The PDK used here is IHP SG13G2 with a modified .lib file: the timing, capacitance and power values were changed, while the .lef, .gds and wire RC files are unchanged. All results below are for the modified .lib, and differ from what the original PDK gives.

### config.mk
export PLATFORM = ihp-sg13g2
export DESIGN_NAME = keypad_mov
export DESIGN_NICKNAME = d
export VERILOG_FILES = /design/src/rtl/keypad_pkg.sv /design/src/rtl/key_debounce.sv /design/src/rtl/keypad_mov.sv
export SDC_FILE = /design/constraint.sdc
export NUM_CORES = 1
export LEC_CHECK = 0
export ABC_AREA = 1
export BUFFER_PORTS_ARGS = -buffer_cell sg13g2_buf_2
export CORE_MARGIN = 20
export CORE_UTILIZATION = 55
export DETAILED_ROUTE_END_ITERATION = 12
export LIB_FILES = /design/modified/sg13g2_stdcell_typ_1p20V_25C.lib
export PLACE_DENSITY = 0.75
export SYNTH_ARGS = -nofsm -noshare
export SYNTH_HDL_FRONTEND = slang
export SYNTH_SLANG_ARGS = --single-unit
### constraint.sdc
create_clock -name sys_clk -period 2.3 [get_ports sys_clk]
set_clock_uncertainty 0.05 [all_clocks]
set_input_delay 0.69 -clock sys_clk [delete_from_list [all_inputs] [get_ports sys_clk]]
set_output_delay 0.69 -clock sys_clk [all_outputs]
set_load 0.005 [all_outputs]
### src/rtl/keypad_pkg.sv
// ============================================================================
// Module : keypad_pkg
// Brief  : Shared direction bit indices, direction key codes and helpers
//          for the 4x4 keypad motion front end.
// Rev    : 1.0 - initial release
// ============================================================================
`default_nettype none

package keypad_pkg;

  localparam int MOV_U = 3;
  localparam int MOV_D = 2;
  localparam int MOV_L = 1;
  localparam int MOV_R = 0;

  localparam logic [3:0] KEY_UP    = 4'd1;
  localparam logic [3:0] KEY_LEFT  = 4'd4;
  localparam logic [3:0] KEY_RIGHT = 4'd6;
  localparam logic [3:0] KEY_DOWN  = 4'd9;

  // Index of the lowest set bit; 0 when nothing is set.
  function automatic logic [3:0] first_set(input logic [15:0] vec);
    logic [3:0] idx;
    idx = 4'd0;
    for (int i = 15; i >= 0; i--) begin
      if (vec[i]) idx = 4'(i);
    end
    return idx;
  endfunction

endpackage

`default_nettype wire

### src/rtl/key_debounce.sv
// ============================================================================
// Module : key_debounce
// Brief  : Frame-rate debouncer for one key; stable toggles after
//          DEBOUNCE_FRAMES consecutive disagreeing frame samples.
// Rev    : 1.0 - initial release
// ============================================================================
`default_nettype none

module key_debounce #(
  parameter int DEBOUNCE_FRAMES = 8
) (
  input  logic sys_clk,
  input  logic sys_rst_n,
  input  logic frame_tick,
  input  logic raw,
  output logic stable,
  output logic rise
);

  localparam logic [3:0] c_frames = 4'(DEBOUNCE_FRAMES);

  logic [3:0] r_cnt;
  logic       r_stable;
  logic [3:0] w_cnt_nxt;
  logic       w_toggle;

  assign w_cnt_nxt = r_cnt + 4'd1;
  assign w_toggle  = frame_tick && (raw != r_stable) && (w_cnt_nxt == c_frames);

  always_ff @(posedge sys_clk or negedge sys_rst_n) begin
    if (!sys_rst_n) begin
      r_cnt    <= 4'd0;
      r_stable <= 1'b0;
    end else if (frame_tick) begin
      if (raw == r_stable) begin
        r_cnt <= 4'd0;
      end else if (w_toggle) begin
        r_stable <= ~r_stable;
        r_cnt    <= 4'd0;
      end else begin
        r_cnt <= w_cnt_nxt;
      end
    end
  end

  assign stable = r_stable;
  assign rise   = w_toggle && !r_stable;

endmodule

`default_nettype wire

### src/rtl/keypad_mov.sv
// ============================================================================
// Module : keypad_mov
// Brief  : 4x4 keypad column scanner with per-key debounce, direction
//          levels for the motion stage and a new-key-press event.
// Rev    : 1.0 - initial release
// ============================================================================
`default_nettype none

module keypad_mov
  import keypad_pkg::*;
#(
  parameter int SCAN_DIV        = 50000,
  parameter int DEBOUNCE_FRAMES = 8
) (
  input  logic       sys_clk,
  input  logic       sys_rst_n,
  input  logic [3:0] row_n,
  output logic [3:0] col_n,
  output logic [3:0] mov,
  output logic       key_valid,
  output logic [3:0] key_code
);

  localparam int                 c_cnt_w = (SCAN_DIV > 1) ? $clog2(SCAN_DIV) : 1;
  localparam logic [c_cnt_w-1:0] c_term  = c_cnt_w'(SCAN_DIV - 1);

  logic [3:0]         r_row_meta;
  logic [3:0]         r_row_sync;
  logic [c_cnt_w-1:0] r_cnt;
  logic [1:0]         r_col;
  logic [15:0]        r_raw;
  logic [3:0]         r_mov;
  logic               r_key_valid;
  logic [3:0]         r_key_code;

  logic               w_term;
  logic               w_frame_tick;
  logic [15:0]        w_raw_nxt;
  logic [15:0]        w_stable;
  logic [15:0]        w_rise;
  logic [3:0]         w_mov_nxt;

  assign w_term       = (r_cnt == c_term);
  assign w_frame_tick = w_term && (r_col == 2'd3);

  // Only the four keys of the active column are refreshed; 1 = pressed.
  always_comb begin
    w_raw_nxt = r_raw;
    for (int r = 0; r < 4; r++) begin
      w_raw_nxt[{2'(r), r_col}] = ~r_row_sync[r];
    end
  end

  always_ff @(posedge sys_clk or negedge sys_rst_n) begin
    if (!sys_rst_n) begin
      r_row_meta <= 4'hF;
      r_row_sync <= 4'hF;
      r_cnt      <= '0;
      r_col      <= 2'd0;
      r_raw      <= 16'd0;
    end else begin
      r_row_meta <= row_n;
      r_row_sync <= r_row_meta;
      if (w_term) begin
        r_cnt <= '0;
        r_col <= r_col + 2'd1;
        r_raw <= w_raw_nxt;
      end else begin
        r_cnt <= r_cnt + c_cnt_w'(1);
      end
    end
  end

  generate
    for (genvar k = 0; k < 16; k++) begin : g_key
      key_debounce #(
        .DEBOUNCE_FRAMES(DEBOUNCE_FRAMES)
      ) u_key_debounce (
        .sys_clk   (sys_clk),
        .sys_rst_n (sys_rst_n),
        .frame_tick(w_frame_tick),
        .raw       (r_raw[k]),
        .stable    (w_stable[k]),
        .rise      (w_rise[k])
      );
    end
  endgenerate

  // Opposing directions cancel so the motion stage never sees a conflict.
  always_comb begin
    w_mov_nxt        = 4'd0;
    w_mov_nxt[MOV_U] = w_stable[KEY_UP]    & ~w_stable[KEY_DOWN];
    w_mov_nxt[MOV_D] = w_stable[KEY_DOWN]  & ~w_stable[KEY_UP];
    w_mov_nxt[MOV_L] = w_stable[KEY_LEFT]  & ~w_stable[KEY_RIGHT];
    w_mov_nxt[MOV_R] = w_stable[KEY_RIGHT] & ~w_stable[KEY_LEFT];
  end

  always_ff @(posedge sys_clk or negedge sys_rst_n) begin
    if (!sys_rst_n) begin
      r_mov       <= 4'd0;
      r_key_valid <= 1'b0;
      r_key_code  <= 4'd0;
    end else begin
      r_mov       <= w_mov_nxt;
      r_key_valid <= |w_rise;
      if (|w_rise) r_key_code <= first_set(w_rise);
    end
  end

  assign col_n     = ~(4'b0001 << r_col);
  assign mov       = r_mov;
  assign key_valid = r_key_valid;
  assign key_code  = r_key_code;

endmodule

`default_nettype wire

### ihp-sg13g2_excerpts/config.mk
# Excerpt of ihp-sg13g2/config.mk
# The design's config.mk overrides what is set with ?=.
export DONT_USE_CELLS += \
sg13g2_lgcp_1 \
sg13g2_sighold \
sg13g2_slgcp_1 \
sg13g2_dfrbp_2
export CORE_MARGIN ?= 17.5
export PLACE_DENSITY ?= 0.65
export MIN_ROUTING_LAYER    ?= Metal2
export MAX_ROUTING_LAYER    ?= Metal5
### ihp-sg13g2_excerpts/tech.lef
# Excerpt of ihp-sg13g2/lef/sg13g2_tech.lef
LAYER Metal2
  TYPE ROUTING ;
  DIRECTION VERTICAL ;
  PITCH 0.48 ;
  WIDTH 0.20 ;
END Metal2
LAYER Metal3
  TYPE ROUTING ;
  DIRECTION HORIZONTAL ;
  PITCH 0.42 ;
  WIDTH 0.20 ;
END Metal3
LAYER Metal4
  TYPE ROUTING ;
  DIRECTION VERTICAL ;
  PITCH 0.48 ;
  WIDTH 0.20 ;
END Metal4
LAYER Metal5
  TYPE ROUTING ;
  DIRECTION HORIZONTAL ;
  PITCH 0.42 ;
  WIDTH 0.20 ;
END Metal5
# Excerpt of ihp-sg13g2/lef/sg13g2_stdcell.lef
SITE CoreSite
  CLASS CORE ;
  SIZE 0.48 BY 3.78 ;
END CoreSite
### ihp-sg13g2_excerpts/setRC.tcl
# Excerpt of ihp-sg13g2/setRC.tcl
# kohm/um and pF/um, for estimates until the routed wires are extracted.
set_layer_rc -layer Metal2 -resistance 2.53519E-03 -capacitance 1.69121E-04
set_layer_rc -layer Metal3 -resistance 1.54329E-03 -capacitance 1.82832E-04
set_layer_rc -layer Metal4 -resistance 6.31424E-04 -capacitance 1.66454E-04
set_layer_rc -layer Metal5 -resistance 6.84051E-04 -capacitance 8.57431E-05
set_wire_rc -signal -resistance 2.07259E-03 -capacitance 1.73072E-04
set_wire_rc -clock -resistance 2.48603E-03 -capacitance 1.44812E-04
### ihp-sg13g2_excerpts/modified/cells.lib
/* modified .lib (not the original values) */
/* An excerpt, not the whole library; the values are the modified ones that the flow read. Cells:
   for some kinds of gate, the type with the most total area after synthesis of the first run. Some
   cells of the worst setup path after synthesis of the first run are included. Delay tables are
   given for some arcs of that path, cut to the rows and columns near its slews and loads. Of an
   arc's conditions, only those that set its delay on the path are kept. The other tables are
   samples, cut to their first index points. Everything else is left out. */
/* /design/modified/sg13g2_stdcell_typ_1p20V_25C.lib (modified) */
library (sg13g2_stdcell_typ_1p20V_25C) {
  delay_model : table_lookup;
  capacitive_load_unit (1,pf);
  leakage_power_unit : "1pW";
  time_unit : "1ns";
  voltage_unit : "1V";
  nom_voltage : 1.2;
  power_lut_template (POWER_7x7ds1) {
    variable_1 : input_transition_time;
    variable_2 : total_output_net_capacitance;
  }
  lu_table_template (TIMING_DELAY_7x7ds1) {
    variable_1 : input_net_transition;
    variable_2 : total_output_net_capacitance;
  }
  power_lut_template (passive_POWER_7x1ds1) {
    variable_1 : input_transition_time;
  }
  cell (sg13g2_a21o_1) {
    area : 12.7008;
    cell_leakage_power : 140.883;
    pin (X) {
      direction : "output";
      function : "((A1*A2)+B1)";
    }
    pin (A1) {
      direction : "input";
      capacitance : 0.00198383;
    }
    pin (A2) {
      direction : "input";
      capacitance : 0.00204936;
    }
    pin (B1) {
      direction : "input";
      capacitance : 0.00192109;
    }
  }
  cell (sg13g2_a21oi_2) {
    area : 14.5152;
    pin (Y) {
      direction : "output";
      function : "!((A1*A2)+B1)";
      timing () {
        related_pin : "B1";
        timing_sense : negative_unate;
        timing_type : combinational;
        when : "(A1 * !A2)";
        cell_rise (TIMING_DELAY_7x7ds1) {
          index_1 ("0.0186, 0.0966");
          index_2 ("0.001, 0.0468");
          values ( \
            "0.0357773, 0.157706", \
            "0.0587883, 0.189066" \
          );
        }
      }
    }
    pin (A1) {
      direction : "input";
      capacitance : 0.00424352;
    }
    pin (A2) {
      direction : "input";
      capacitance : 0.0044386;
    }
    pin (B1) {
      direction : "input";
      capacitance : 0.00411728;
    }
  }
  cell (sg13g2_and2_1) {
    area : 9.072;
    cell_leakage_power : 132.106;
    pin (X) {
      direction : "output";
      function : "(A*B)";
      timing () {
        related_pin : "A";
        timing_sense : positive_unate;
        timing_type : combinational;
        cell_rise (TIMING_DELAY_7x7ds1) {
          index_1 ("0.0186, 0.0966, 0.174");
          index_2 ("0.001, 0.0234");
          values ( \
            "0.0483972, 0.0986099", \
            "0.0718957, 0.122819", \
            "0.087316, 0.138842" \
          );
        }
      }
    }
    pin (A) {
      direction : "input";
      capacitance : 0.0020849;
    }
    pin (B) {
      direction : "input";
      capacitance : 0.00207962;
    }
  }
  cell (sg13g2_buf_1) {
    area : 7.2576;
    cell_leakage_power : 125.761;
    pin (X) {
      direction : "output";
      function : "A";
    }
    pin (A) {
      direction : "input";
      capacitance : 0.00194652;
    }
  }
  cell (sg13g2_buf_4) {
    area : 14.5152;
    pin (X) {
      direction : "output";
      function : "A";
      timing () {
        related_pin : "A";
        timing_sense : positive_unate;
        timing_type : combinational;
        cell_fall (TIMING_DELAY_7x7ds1) {
          index_1 ("0.0186, 0.0966");
          index_2 ("0.001, 0.0936");
          values ( \
            "0.0468334, 0.0949845", \
            "0.0748838, 0.123791" \
          );
        }
      }
    }
    pin (A) {
      direction : "input";
      capacitance : 0.00318385;
    }
  }
  cell (sg13g2_dfrbpq_1) {
    area : 48.9888;
    cell_leakage_power : 474.78;
    pin (Q) {
      direction : "output";
      function : "IQ";
      timing () {
        related_pin : "CLK";
        timing_sense : non_unate;
        timing_type : rising_edge;
        cell_rise (TIMING_DELAY_7x7ds1) {
          index_1 ("0.0186, 0.0966");
          index_2 ("0.001, 0.0234");
          values ( \
            "0.10004, 0.141796", \
            "0.124085, 0.166209" \
          );
        }
      }
    }
    pin (CLK) {
      direction : "input";
      capacitance : 0.00290816;
      internal_power () {
        rise_power (passive_POWER_7x1ds1) {
          index_1 ("0.0186, 0.0966");
          values ( \
            "0.0140294, 0.0135388" \
          );
        }
      }
    }
    pin (D) {
      direction : "input";
      capacitance : 0.0014906;
    }
    pin (RESET_B) {
      direction : "input";
      capacitance : 0.00534099;
    }
    ff (IQ,IQN) {
      clear : "RESET_B'";
      clocked_on : "CLK";
      next_state : "D";
    }
  }
  cell (sg13g2_inv_1) {
    area : 5.4432;
    cell_leakage_power : 86.9444;
    pin (Y) {
      direction : "output";
      function : "!(A)";
      internal_power () {
        related_pin : "A";
        rise_power (POWER_7x7ds1) {
          index_1 ("0.0186, 0.0966");
          index_2 ("0.001, 0.0234, 0.039");
          values ( \
            "0.00113878, 0.0014644, 0.00145992", \
            "0.00113844, 0.00128314, 0.00134063" \
          );
        }
      }
    }
    pin (A) {
      direction : "input";
      capacitance : 0.00215059;
    }
  }
  cell (sg13g2_inv_2) {
    area : 7.2576;
    pin (Y) {
      direction : "output";
      function : "!(A)";
      timing () {
        related_pin : "A";
        timing_sense : negative_unate;
        timing_type : combinational;
        cell_fall (TIMING_DELAY_7x7ds1) {
          index_1 ("0.0186, 0.0966");
          index_2 ("0.001, 0.0468, 0.078");
          values ( \
            "0.0117659, 0.0487335, 0.0721861", \
            "0.0232683, 0.0797293, 0.105427" \
          );
        }
      }
    }
    pin (A) {
      direction : "input";
      capacitance : 0.00425616;
    }
  }
  cell (sg13g2_nand2_1) {
    area : 7.2576;
    cell_leakage_power : 76.3709;
    pin (Y) {
      direction : "output";
      function : "!(A*B)";
      internal_power () {
        related_pin : "B";
        rise_power (POWER_7x7ds1) {
          index_1 ("0.0186, 0.0966");
          index_2 ("0.001, 0.0234");
          values ( \
            "0.00163043, 0.00175375", \
            "0.00150292, 0.00163996" \
          );
        }
      }
    }
    pin (A) {
      direction : "input";
      capacitance : 0.00277049;
    }
    pin (B) {
      direction : "input";
      capacitance : 0.002859;
    }
  }
  cell (sg13g2_nand2_2) {
    area : 10.8864;
    pin (Y) {
      direction : "output";
      function : "!(A*B)";
      timing () {
        related_pin : "A";
        timing_sense : negative_unate;
        timing_type : combinational;
        cell_fall (TIMING_DELAY_7x7ds1) {
          index_1 ("0.0186, 0.0966, 0.174");
          index_2 ("0.001, 0.0468, 0.078");
          values ( \
            "0.0224848, 0.104074, 0.157938", \
            "0.039418, 0.137607, 0.192125", \
            "0.0489721, 0.166733, 0.224595" \
          );
        }
      }
    }
    pin (A) {
      direction : "input";
      capacitance : 0.00536796;
    }
    pin (B) {
      direction : "input";
      capacitance : 0.0054846;
    }
  }
  cell (sg13g2_nor2_1) {
    area : 7.2576;
    cell_leakage_power : 96.1913;
    pin (Y) {
      direction : "output";
      function : "!(A+B)";
    }
    pin (A) {
      direction : "input";
      capacitance : 0.0031319;
    }
    pin (B) {
      direction : "input";
      capacitance : 0.00300663;
    }
  }
  cell (sg13g2_nor2_2) {
    area : 10.8864;
    pin (Y) {
      direction : "output";
      function : "!(A+B)";
      timing () {
        related_pin : "B";
        timing_sense : negative_unate;
        timing_type : combinational;
        cell_rise (TIMING_DELAY_7x7ds1) {
          index_1 ("0.0186, 0.0966");
          index_2 ("0.001, 0.0234");
          values ( \
            "0.0291972, 0.0933582", \
            "0.0484898, 0.125247" \
          );
        }
      }
    }
    pin (A) {
      direction : "input";
      capacitance : 0.00597742;
    }
    pin (B) {
      direction : "input";
      capacitance : 0.00577245;
    }
  }
  cell (sg13g2_o21ai_1) {
    area : 9.072;
    cell_leakage_power : 119.042;
    pin (Y) {
      direction : "output";
      function : "!((A1+A2)*B1)";
      timing () {
        related_pin : "A2";
        timing_sense : negative_unate;
        timing_type : combinational;
        cell_fall (TIMING_DELAY_7x7ds1) {
          index_1 ("0.0186, 0.0966, 0.174");
          index_2 ("0.001, 0.0234");
          values ( \
            "0.0271325, 0.0922344", \
            "0.0431703, 0.116431", \
            "0.0519372, 0.13638" \
          );
        }
      }
    }
    pin (A1) {
      direction : "input";
      capacitance : 0.00252866;
    }
    pin (A2) {
      direction : "input";
      capacitance : 0.00250545;
    }
    pin (B1) {
      direction : "input";
      capacitance : 0.00240722;
    }
  }
  cell (sg13g2_or3_1) {
    area : 12.7008;
    cell_leakage_power : 82.9076;
    pin (X) {
      direction : "output";
      function : "(A+B+C)";
      timing () {
        related_pin : "A";
        timing_sense : positive_unate;
        timing_type : combinational;
        cell_rise (TIMING_DELAY_7x7ds1) {
          index_1 ("0.0186, 0.0966, 0.174");
          index_2 ("0.001, 0.0234, 0.039");
          values ( \
            "0.0529362, 0.108402, 0.144244", \
            "0.0864624, 0.142251, 0.178061", \
            "0.109256, 0.16594, 0.201718" \
          );
        }
      }
    }
    pin (A) {
      direction : "input";
      capacitance : 0.00217915;
    }
    pin (B) {
      direction : "input";
      capacitance : 0.00212321;
    }
    pin (C) {
      direction : "input";
      capacitance : 0.00201859;
    }
  }
  cell (sg13g2_xor2_1) {
    area : 14.5152;
    cell_leakage_power : 121.979;
    pin (X) {
      direction : "output";
      function : "(A^B)";
      timing () {
        related_pin : "A";
        timing_sense : non_unate;
        timing_type : combinational;
        cell_rise (TIMING_DELAY_7x7ds1) {
          index_1 ("0.0186, 0.0966, 0.174");
          index_2 ("0.001, 0.0234, 0.039");
          values ( \
            "0.0528536, 0.1716, 0.25293", \
            "0.0786056, 0.20139, 0.282984", \
            "0.094365, 0.226467, 0.308744" \
          );
        }
      }
    }
    pin (A) {
      direction : "input";
      capacitance : 0.00597508;
    }
    pin (B) {
      direction : "input";
      capacitance : 0.00534103;
    }
  }
}
The following results are with the modified .lib, not the original.
* Use of the excerpt's cells after synthesis of the first run
Cells by type:
- dfrbpq_1 | count 131, total area 6417.5 um2
- nand2_1 | count 134, total area 972.5 um2
- inv_1 | count 139, total area 756.6 um2
- o21ai_1 | count 46, total area 417.3 um2
- a21o_1 | count 29, total area 368.3 um2
- nor2_1 | count 40, total area 290.3 um2
- xor2_1 | count 15, total area 217.7 um2
- and2_1 | count 17, total area 154.2 um2
- nor2_2 | count 10, total area 108.9 um2
- buf_1 | count 11, total area 79.8 um2
- inv_2 | count 9, total area 65.3 um2
- buf_4 | count 3, total area 43.5 um2
- nand2_2 | count 4, total area 43.5 um2
- a21oi_2 | count 1, total area 14.5 um2
- or3_1 | count 1, total area 12.7 um2
- other types (14) | count 136, total area 1434.0 um2
- all cells | count 726, total area 11396.9 um2

* Slew, load and delay along the worst setup path after synthesis of the first run
OpenSTA, ideal clock, no wires.
Launch: path kind reg-to-reg, launch clock arrival 0.0000 ns
Arc by arc:
- dfrbpq_1 | arc CLK->Q, transitions rise->rise, input slew 0.0000 ns, load 0.0129 pF, cell delay 0.1164 ns
- nand3_1 | arc B->Y, transitions rise->fall, input slew 0.0401 ns, load 0.0030 pF, cell delay 0.0592 ns
- buf_4 | arc A->X, transitions fall->fall, input slew 0.0430 ns, load 0.0211 pF, cell delay 0.0661 ns
- nor2_2 | arc B->Y, transitions fall->rise, input slew 0.0238 ns, load 0.0113 pF, cell delay 0.0603 ns
- nand2_2 | arc A->Y, transitions rise->fall, input slew 0.0610 ns, load 0.0137 pF, cell delay 0.0568 ns
- nor2_2 | arc B->Y, transitions fall->rise, input slew 0.0478 ns, load 0.0043 pF, cell delay 0.0467 ns
- inv_2 | arc A->Y, transitions rise->fall, input slew 0.0389 ns, load 0.0078 pF, cell delay 0.0210 ns
- nor2_2 | arc B->Y, transitions fall->rise, input slew 0.0147 ns, load 0.0096 pF, cell delay 0.0528 ns
- inv_2 | arc A->Y, transitions rise->fall, input slew 0.0539 ns, load 0.0107 pF, cell delay 0.0266 ns
- nor3_2 | arc C->Y, transitions fall->rise, input slew 0.0193 ns, load 0.0043 pF, cell delay 0.0579 ns
- inv_2 | arc A->Y, transitions rise->fall, input slew 0.0602 ns, load 0.0123 pF, cell delay 0.0295 ns
- nor2_2 | arc B->Y, transitions fall->rise, input slew 0.0216 ns, load 0.0108 pF, cell delay 0.0581 ns
- nand2_2 | arc A->Y, transitions rise->fall, input slew 0.0586 ns, load 0.0109 pF, cell delay 0.0506 ns
- nor2_2 | arc B->Y, transitions fall->rise, input slew 0.0413 ns, load 0.0096 pF, cell delay 0.0610 ns
- inv_2 | arc A->Y, transitions rise->fall, input slew 0.0574 ns, load 0.0079 pF, cell delay 0.0245 ns
- nor3_2 | arc C->Y, transitions fall->rise, input slew 0.0170 ns, load 0.0074 pF, cell delay 0.0704 ns
- inv_2 | arc A->Y, transitions rise->fall, input slew 0.0778 ns, load 0.0078 pF, cell delay 0.0282 ns
- nor2_2 | arc B->Y, transitions fall->rise, input slew 0.0193 ns, load 0.0093 pF, cell delay 0.0533 ns
- o21ai_1 | arc A2->Y, transitions rise->fall, input slew 0.0528 ns, load 0.0040 pF, cell delay 0.0434 ns
- a21oi_2 | arc B1->Y, transitions fall->rise, input slew 0.0316 ns, load 0.0015 pF, cell delay 0.0409 ns
End of the path: data arrival time 1.0237 ns, required time 2.1737 ns, slack 1.1500 ns

The following results are with the modified .lib, not the original.
==> flow_metrics.py, run 1 <==
metrics = {
    "synth": {
        "avgSynthCellArea_um2": 15.7,
        "syn_inst": 726,
        "syn_area_mm2": 0.0114,
        "ys_ff_latch": 131,
        "yosysWarnings": 1,
        "yosys.cell_types.count": 29,
        "ys_seq_area_share_pct": 56.3,
        "synth_nets": 732,
    },
    "clocking": {
        "postCtsSetupRepairBufs": 0,
        "root_buffer": "buf_8",
        "cts_buffers": 49,
        "cts_sinks": 131,
        "clock_latency_ps": 250,
        "cts_resized": 0,
        "htree_levels": 5,
        "ctsHoldBuffers": 0,
        "cts_max_path_buffers": 3,
        "cts_tree": "done",
        "clkSlewWorstSetupHoldPaths_ps": 20,
    },
    "layout": {
        "area_delta_synth_final_pct": 16.3,
        "fin_nets": 827,
        "fin_util_pct": 66.0,
        "antenna_cells": 0,
        "drive_gt1_share_pct": 12.3,
    },
    "worst_setup_path": {
        "slowest_delay_ps": 240,
        "rrSetupSlack_ps": 530,
        "required_ps": 2420,
        "worstSetupPathType": "register to register",
        "cp.arrival_ps": 1890,
        "r2r_cells": 16,
        "cp_slowest_cell": "nand3_1",
        "r2r-end": "key_code[1]$_DFFE_PN0P_",
        "end_kind": "register",
        "timing.rr.start": "r_cnt[0]$_DFF_PN0_",
        "worst_setup_path_start_kind": "register",
        "crit_buf_inv": 5,
        "path_delay_family": "simple AND/OR/NAND/NOR gates",
        "crit_fanout": 8,
        "path_cells": "nand3_1, nor2_2, nand3_1, inv_4, nand2_2, inv_4, buf_1, buf_1, buf_1, nand3_1, o21ai_1, nor2_1, nand2_1, nor2_1, nor3_2, a21o_1",
    },
    "route": {
        "dr_wl_metal3_um": 7240,
        "drc": 0,
        "drt_iter0_markers": 229,
        "routed_wl_um": 17400,
        "wl_per_cell_um": 21.2,
        "final_antenna_net_count": 0,
        "drt-metal2-wl_um": 9900,
        "via_per_inst": 5.83,
        "drt_pass1_iterations": 4,
        "vias": 4790,
        "wl_metal4_um": 240,
    },
    "floorplan": {
        "dieArea_mm2": 0.0338,
        "ios": 19,
        "nWellTaps": 0,
        "fp.dieW_um": 184,
        "die_y_um": 184,
        "std_cell_rows": 37,
        "initial_core_util_pct": 56.8,
        "coreArea_mm2": 0.0201,
    },
    "global_route": {
        "grt_max_degree": 17,
        "grt.total_usage_pct": 7.25,
        "grt_pass1_wl_um": 29300,
        "grt_overflow": 0,
        "grt_antenna_before_repair": 0,
        "grt_pass1_vias": 5011,
    },
    "timing": {
        "finalSetupViolCount": 0,
        "rsz0062_at_grt": "no",
        "post-route-period-util_pct": 76.9,
        "hold_viol": 0,
        "worst_slew_pin_slew_ps": 244,
        "setup_tns_ps": 0,
        "drv_fanout": 1,
        "slew-limit-headroom_pct": 90.3,
        "layout_min_cycle_time_ps": 1770,
        "finalMaxSlewViolations": 0,
        "clock.fmax_mhz": 566,
    },
    "status": {
        "failed_checks": "fanout limit",
        "outcome": "complete, but fails checks",
    },
    "placed_design": {
        "place_congestion": 0.470,
        "port_buffers": 18,
        "hpwl_um": 12900,
    },
    "power": {
        "ir_worst_vdd_mv": 8.59,
        "leakage_nw": 587,
        "power_density_mw_per_mm2": 530,
    },
    "job": {
        "maxCapViolCount": 0,
    },
    "hold_path": {
        "holdPathStages": 0,
        "worst_hold_path.endpoint": "r_row_sync[3]$_DFF_PN1_",
        "min_from": "r_row_meta[3]$_DFF_PN1_",
        "worstHoldPathType": "register to register",
    },
}
## metrics by stage
step / worst slack [ps] / instance area (µm²) / hold WS (ps) / cells / total power, mW
6_report: 532 / 13300 / 69.0 / 822 / 7.03
3_5_place_dp: 572 / 11700 / 66.9 / 770 / 3.99
4_1_cts: 543 / 13300 / 68.9 / 822 / 7.05
5_1_grt: 351 / 13300 / 69.9 / 822 / 7.16
2_1_floorplan: 1150 / 11400 / 66.5 / 726 / 3.95
3_3_place_gp: 678 / 11700 / 66.9 / 770 / 3.99
## cells by family (layout without fill, tap and decap cells)
logic type | Yosys count | in the layout | share of synthesized area [%]
AOI/OAI and AO/OA | 113 | 113 | 10.5
xor gates and xnor gates | 24 | 24 | 3.06
buffers and inverters | 167 | 263 | 8.85
DFF | 131 | 131 | 56.3
and+or+nand+nor | 291 | 291 | 21.3
## final cells by class
cell class                      instances  area (µm²)
Fill cell                             930        6810
Sequential cell                       131        6420
Multi-Input combinational cell        428        3970
Clock buffer                           52        1550
Inverter                              150         844
Timing Repair Buffer                   61         477
## where the power goes
part           switching (mW)  internal, mW
Combinational          0.0350       0.00937
Sequential           0.000903          3.92
Clock                   0.776          2.29
Total                   0.812          6.22
## layer usage
layer	vias to the layer above	track usage [%]	share of wire, %
Metal3	55	11.1	42
Metal2	2150	18.8	57
Metal5	-	0	0
Metal4	0	0	1.4
Metal1	2585	-	-
## state kept, by name, summed over array words and instances (netlist names)
register / cells
g_key.u_key_debounce.stable: 16
mov: 4
key_code: 4
r_row_meta: 4
r_cnt: 16
r_row_sync: 4
r_col: 2
key_valid: 1
g_key.u_key_debounce.r_cnt: 64
r_raw: 16
## layout by cell type (no fill, tap or decap)
| cell | Yosys | final |
|---|---|---|
| nor2_2 | 10 | 10 |
| or3_1 | 1 | 1 |
| xnor2_1 | 9 | 9 |
| inv_4 | 2 | 2 |
| nor2_1 | 40 | 40 |
| a21oi_1 | 5 | 5 |
| buf_2 | 2 | 19 |
| inv_2 | 9 | 9 |
| and3_1 | 1 | 1 |
| xor2_1 | 15 | 15 |
| nor3_2 | 4 | 4 |
| nand4_1 | 12 | 12 |
| a22oi_1 | 32 | 32 |
| nor2b_1 | 5 | 5 |
| dfrbpq_1 | 131 | 131 |
| inv_1 | 139 | 139 |
| a21o_1 | 29 | 29 |
| buf_1 | 11 | 42 |
| nand2b_1 | 18 | 18 |
| nand2_1 | 134 | 134 |
| nor3_1 | 13 | 13 |
| a21oi_2 | 1 | 1 |
| and2_1 | 17 | 17 |
| buf_16 | 0 | 16 |
| o21ai_1 | 46 | 46 |
| nand3b_1 | 6 | 6 |
| buf_8 | 1 | 33 |
| nand2_2 | 4 | 4 |
| nand3_1 | 26 | 26 |
| buf_4 | 3 | 3 |
## synthesized netlist by cell type
cell type / number / area, µm²
o21ai_1: 46 / 417
inv_1: 139 / 757
nor3_1: 13 / 118
nand2_1: 134 / 973
or3_1: 1 / 12.7
xor2_1: 15 / 218
nand4_1: 12 / 131
nor2_2: 10 / 109
and3_1: 1 / 12.7
inv_4: 2 / 21.8
a22oi_1: 32 / 347
nor2_1: 40 / 290
buf_1: 11 / 79.8
inv_2: 9 / 65.3
nor3_2: 4 / 65.3
and2_1: 17 / 154
nand3_1: 26 / 236
nand2_2: 4 / 43.5
a21oi_1: 5 / 45.4
a21o_1: 29 / 368
buf_4: 3 / 43.5
nand2b_1: 18 / 163
buf_8: 1 / 23.6
dfrbpq_1: 131 / 6420
buf_2: 2 / 18.1
xnor2_1: 9 / 131
nor2b_1: 5 / 45.4
nand3b_1: 6 / 76.2
a21oi_2: 1 / 14.5
## worst max path at each step
stage | from | endpoint | slack [ps] | depth (start not counted)
after floorplan | r_cnt[0]$_DFF_PN0_ | r_cnt[15]$_DFF_PN0_ | 1150 | 19
after global placement | r_cnt[0]$_DFF_PN0_ | key_code[1]$_DFFE_PN0P_ | 680 | 16
after detailed placement | r_cnt[0]$_DFF_PN0_ | key_code[1]$_DFFE_PN0P_ | 570 | 16
after CTS | r_cnt[0]$_DFF_PN0_ | key_code[1]$_DFFE_PN0P_ | 540 | 16
after global routing | r_cnt[0]$_DFF_PN0_ | key_code[1]$_DFFE_PN0P_ | 350 | 16
final | r_cnt[0]$_DFF_PN0_ | key_code[1]$_DFFE_PN0P_ | 530 | 16
(Power assumes the default switching activity.)
==> inputs of run 2 (changes only) <==
Clock period 2.3 ns to 1.7 ns, I/O delays scaled along.
The following results are with the modified .lib, not the original.
==> run 2 against run 1 <==
Effect of this change:
- the run still ends with fanout limit unresolved
- via count up 1.5%
- critical path depth up 3
- die area unchanged
- largest power group unchanged
==> flow_metrics.py, run 2 (same netlist as run 1, synthesis figures left out) <==
metrics = {
    "status": {
        "outcome": "complete, but fails checks",
        "failed_checks": "fanout limit",
    },
    "clocking": {
        "cts_sinks": 131,
        "htree_levels": 5,
        "cts_buffers": 49,
        "postCtsSetupRepairBufs": 0,
        "ctsHoldBuffers": 0,
        "clock_latency_ps": 250,
        "clkSlewWorstSetupHoldPaths_ps": 20,
        "root_buffer": "buf_8",
        "cts_tree": "done",
        "cts_max_path_buffers": 3,
        "cts_resized": 0,
    },
    "floorplan": {
        "initial_core_util_pct": 56.8,
        "ios": 19,
        "fp.dieW_um": 184,
        "coreArea_mm2": 0.0201,
        "die_y_um": 184,
        "std_cell_rows": 37,
        "dieArea_mm2": 0.0338,
        "nWellTaps": 0,
    },
    "global_route": {
        "grt.total_usage_pct": 7.59,
        "grt_pass1_wl_um": 30200,
        "grt_antenna_before_repair": 0,
        "grt_overflow": 0,
        "grt_pass1_vias": 4989,
        "grt_max_degree": 17,
    },
    "route": {
        "drt_pass1_iterations": 5,
        "final_antenna_net_count": 0,
        "wl_metal4_um": 625,
        "wl_per_cell_um": 21.8,
        "drt_iter0_markers": 229,
        "dr_wl_metal3_um": 7190,
        "via_per_inst": 5.86,
        "routed_wl_um": 18100,
        "drc": 0,
        "drt-metal2-wl_um": 10200,
        "vias": 4861,
    },
    "power": {
        "leakage_nw": 576,
        "finalPower_mw": 9.53,
        "power_density_mw_per_mm2": 716,
        "ir_worst_vdd_mv": 19.6,
    },
    "timing": {
        "clock.fmax_mhz": 692,
        "rsz0062_at_grt": "no",
        "drv_fanout": 1,
        "post-route-period-util_pct": 85.0,
        "finalMaxSlewViolations": 0,
        "setup_tns_ps": 0,
        "slew-limit-headroom_pct": 91.3,
        "worst_slew_pin_slew_ps": 219,
        "layout_min_cycle_time_ps": 1450,
        "hold_viol": 0,
        "finalSetupViolCount": 0,
        "hold_slack_ps": 70.1,
    },
    "layout": {
        "antenna_cells": 0,
        "regMostFlops": "g_key.u_key_debounce.r_cnt",
        "finalNonFillerCells": 829,
        "drive_gt1_share_pct": 12.4,
        "final_area_mm2": 0.0133,
        "largest_register_ffs": 64,
        "mostFrequentLayoutCell": "inv_1",
        "fin_nets": 834,
        "area_delta_synth_final_pct": 16.8,
        "final_cell_mix": "139 x inv_1, 134 x nand2_1, 131 x dfrbpq_1",
    },
    "placed_design": {
        "hpwl_um": 13200,
        "port_buffers": 18,
        "dp.cells": 777,
        "dpl_cell_area_mm2": 0.0118,
        "place_congestion": 0.475,
    },
    "worst_setup_path": {
        "cp.arrival_ps": 1570,
        "required_ps": 1820,
        "worst_setup_path_start_kind": "register",
        "crit_fanout": 8,
        "worstSetupPathType": "register to register",
        "end_kind": "register",
    },
    "job": {
        "maxCapViolCount": 0,
    },
    "hold_path": {
        "worstHoldPathType": "register to register",
    },
}
## run 2: cell count changes in the layout (fill, tap and decap cells not counted), sizes merged
cell and delta:
buf +7
## run 2: where the power goes
part	internal, mW	switching, mW
Combinational	0.0140	0.0480
Sequential	5.30	0.00174
Clock	3.09	1.07
Total	8.41	1.12
## run 2: final cells by class
type / count / area, µm²
Sequential cell: 131 / 6420
Fill cell: 950 / 6760
Multi-Input combinational cell: 428 / 3970
Clock buffer: 52 / 1550
Inverter: 150 / 844
Timing Repair Buffer: 68 / 532
## run 2: per-stage QoR
stage | util [%] | worst slack (ps)
floorplan | - | 550
global placement | 58.6 | 346
detailed placement | 58.6 | 273
CTS | 66.3 | 250
global route | 66.3 | 67.0
finish | 66.3 | 254
## run 2: worst paths after layout
kind	from	to	slack, ps	depth (start not counted)
max in group asynchronous	sys_rst_n	g_key[1].u_key_debounce.stable$_DFFE_PN0P_	770	4
min in group asynchronous	sys_rst_n	r_row_meta[2]$_DFF_PN1_	380	1
max reg2reg	r_cnt[0]$_DFF_PN0_	key_code[0]$_DFFE_PN0P_	250	19
max	r_cnt[0]$_DFF_PN0_	key_code[0]$_DFFE_PN0P_	250	19
min	r_row_meta[2]$_DFF_PN1_	r_row_sync[2]$_DFF_PN1_	70	0
min reg2reg	r_row_meta[2]$_DFF_PN1_	r_row_sync[2]$_DFF_PN1_	70	0
## run 2: routing by layer
metal   track usage, %  share of wire [%]  vias to the layer above
Metal1               -                  -                     2595
Metal2            20.5                 57                     2165
Metal3            10.9                 40                       99
Metal4           0.121                3.5                        2
Metal5               0               0.12                        -
## run 2: worst max-delay path, stage by stage, from the launching register on
cell      delay, ps
dfrbpq_1        130
nand3_1         180
nor3_2          130
nand2_2          90
nor2_2          100
buf_1           130
nand3_1         110
nand2_1          50
nand2_1          40
nand2_1          30
nand2_1          40
nand2_1          30
nand2_1          40
nand2_1          30
nand2_1          40
nand2_1          30
nand2_1          40
nand2_1          30
nand2_1          40
nand2_1          20
==> inputs of run 3 (changes only) <==
Settings changed: PLACE_DENSITY 0.75 to 0.78.
Clock period 1.7 ns to 1.26 ns, I/O delays scaled along.
The following results are with the modified .lib, not the original.
==> run 3 against run 2 <==
Effect of this change:
- the flow finishes with violations (fanout limit, setup timing)
- critical path depth did not move
- worst hold slack barely moved
- sequential share of layout area fell by 1.9 points
- final cell count rose by 7.2%
- critical path type unchanged
- critical endpoint is now r_cnt[15]$_DFF_PN0_
- highest routed layer unchanged
==> flow_metrics.py, run 3 (same netlist as run 1, synthesis figures left out) <==
metrics = {
    "worst_setup_path": {
        "rrSetupSlack_ps": -40,
        "timing.rr.start": "r_cnt[1]$_DFF_PN0_",
        "crit_path_frequent_cell": "nor2_2",
        "r2r-end": "r_cnt[15]$_DFF_PN0_",
        "slowest_delay_ps": 110,
        "worstSetupPathType": "register to register",
        "crit_buf_inv": 7,
        "required_ps": 1380,
        "path_cells": "nand3_1, buf_2, nor2_2, nand2_2, nor2_2, inv_2, nor2_2, inv_2, nor3_2, inv_2, nor2_2, nand2_2, nor2_2, inv_2, nor3_2, inv_2, nor2_2, buf_1, a21oi_2",
        "crit_fanout": 4,
        "cp_slowest_cell": "dfrbpq_1",
        "worst_setup_path_start_kind": "register",
        "r2r_cells": 19,
        "cp.arrival_ps": 1410,
        "end_kind": "register",
        "path_delay_family": "simple AND/OR/NAND/NOR gates",
    },
    "floorplan": {
        "die_y_um": 184,
        "std_cell_rows": 37,
        "dieArea_mm2": 0.0338,
        "ios": 19,
        "nWellTaps": 0,
        "fp.dieW_um": 184,
        "initial_core_util_pct": 56.8,
        "coreArea_mm2": 0.0201,
    },
    "placed_design": {
        "place_congestion": 0.467,
        "hpwl_um": 13300,
        "dpl_cell_area_mm2": 0.0120,
        "port_buffers": 18,
        "dp.cells": 807,
    },
    "layout": {
        "multi_input_area_mm2": 0.00402,
        "final_area_mm2": 0.0139,
        "fin_nets": 894,
        "area_delta_synth_final_pct": 21.6,
        "register_area_mm2": 0.00642,
        "antenna_cells": 0,
        "finalNonFillerCells": 889,
        "fillers": 880,
        "regMostFlops": "g_key.u_key_debounce.r_cnt",
        "drive_gt1_share_pct": 14.6,
        "mostFrequentLayoutCell": "inv_1",
        "largest_register_ffs": 64,
        "final_cell_mix": "136 x inv_1, 129 x dfrbpq_1, 123 x nand2_1",
    },
    "power": {
        "leakage_nw": 556,
        "power_density_mw_per_mm2": 927,
        "pwr-share-seq_pct": 55.7,
        "ir_worst_vdd_mv": 27.6,
        "comb_power_share_pct": 0.7,
        "p_int_mw": 11.3,
        "switching_share_pct": 11.7,
        "clock_power_share_pct": 43.7,
        "p_sw_mw": 1.51,
    },
    "global_route": {
        "grt_overflow": 0,
        "grt_pass1_wl_um": 31000,
        "grt_max_degree": 17,
        "grt_antenna_before_repair": 0,
        "grt_pass1_vias": 5141,
        "grt.total_usage_pct": 7.75,
    },
    "route": {
        "routed_wl_um": 19100,
        "wl_per_cell_um": 21.5,
        "via_per_inst": 5.90,
        "drc": 0,
        "vias": 5245,
        "drt_pass1_iterations": 5,
        "final_antenna_net_count": 0,
        "drt_iter0_markers": 272,
    },
    "clocking": {
        "htree_levels": 5,
        "cts_sinks": 131,
        "clock_latency_ps": 250,
        "clkSlewWorstSetupHoldPaths_ps": 20,
        "cts_max_path_buffers": 3,
        "root_buffer": "buf_8",
        "ctsHoldBuffers": 0,
        "cts_buffers": 49,
        "cts_tree": "done",
    },
    "timing": {
        "rsz0062_at_grt": "yes",
        "finalSetupViolCount": 3,
        "slew-limit-headroom_pct": 91.7,
        "hold_viol": 0,
        "finalMaxSlewViolations": 0,
        "post-route-period-util_pct": 103,
        "drv_fanout": 1,
        "final.setup.worst_slack_ps": -36.3,
        "layout_min_cycle_time_ps": 1300,
        "clock.fmax_mhz": 771,
        "worst_slew_pin_slew_ps": 207,
    },
    "status": {
        "outcome": "complete, but fails checks",
        "failed_checks": "fanout limit, setup timing",
    },
    "hold_path": {
        "worstHoldPathType": "register to register",
        "min_from": "r_row_meta[3]$_DFF_PN1_",
        "holdPathStages": 0,
        "worst_hold_path.endpoint": "r_row_sync[3]$_DFF_PN1_",
    },
    "job": {
        "maxCapViolCount": 0,
    },
}
run 3: cell type report:
cell class | instances | area share, %
flip-flops and latches | 131 | 46.3
multi-input cells | 428 | 29.0
clock buffers | 52 | 11.2
repair buffers | 128 | 7.37
inverters | 150 | 6.15
run 3: power by group through the flow:
stage	clock network, mW	logic (mW)	registers (mW)
2_1_floorplan	0	0.00362	7.20
3_3_place_gp	0	0.0825	7.20
3_5_place_dp	0	0.0858	7.20
4_1_cts	5.66	0.0869	7.16
5_1_grt	5.85	0.0951	7.16
6_report	5.62	0.0849	7.16
run 3: per-layer routing:
layer | up-vias | global-route usage (%) | wire length (µm)
Metal5 | - | 0 | 12
Metal4 | 3 | 0 | 729
Metal3 | 146 | 11.1 | 7550
Metal2 | 2382 | 21.1 | 10800
Metal1 | 2714 | - | -
run 3: worst max-delay path by stage:
| stage | to | slack, ps | depth (start not counted) | start |
|---|---|---|---|---|
| 2_1_floorplan | r_cnt[15]$_DFF_PN0_ | 110 | 19 | r_cnt[0]$_DFF_PN0_ |
| 3_3_place_gp | key_code[0]$_DFFE_PN0P_ | 40 | 21 | r_cnt[2]$_DFF_PN0_ |
| 3_5_place_dp | key_code[0]$_DFFE_PN0P_ | -20 | 22 | r_cnt[5]$_DFF_PN0_ |
| 4_1_cts | key_code[0]$_DFFE_PN0P_ | -30 | 21 | r_cnt[1]$_DFF_PN0_ |
| 5_1_grt | r_cnt[15]$_DFF_PN0_ | -160 | 19 | r_cnt[1]$_DFF_PN0_ |
| 6_report | r_cnt[15]$_DFF_PN0_ | -40 | 19 | r_cnt[1]$_DFF_PN0_ |
run 3: repair_timing:
action | in CTS | in global routing
hold endpoints to repair | 0 | 0
setup buffers | 14 | 16
resized for setup | 17 | 13
pin swaps | 11 | 19
cloned | 0 | 0
endpoints found under the setup margin | 3 | 18
run 3: through the flow:
step / setup slack [ps] / hold WS [ps] / utilization [%] / TNS, ps / total power, mW
after floorplan: 110 / 66.5 / - / 0 / 7.21
after global placement: 39.4 / 67.0 / 59.7 / 0 / 7.28
after detailed placement: -22.0 / 66.9 / 59.7 / -31.0 / 7.29
after CTS: -27.5 / 69.8 / 68.3 / -27.5 / 12.9
after global routing: -160 / 71.3 / 69.1 / -769 / 13.1
final: -36.3 / 69.7 / 69.1 / -69.9 / 12.9
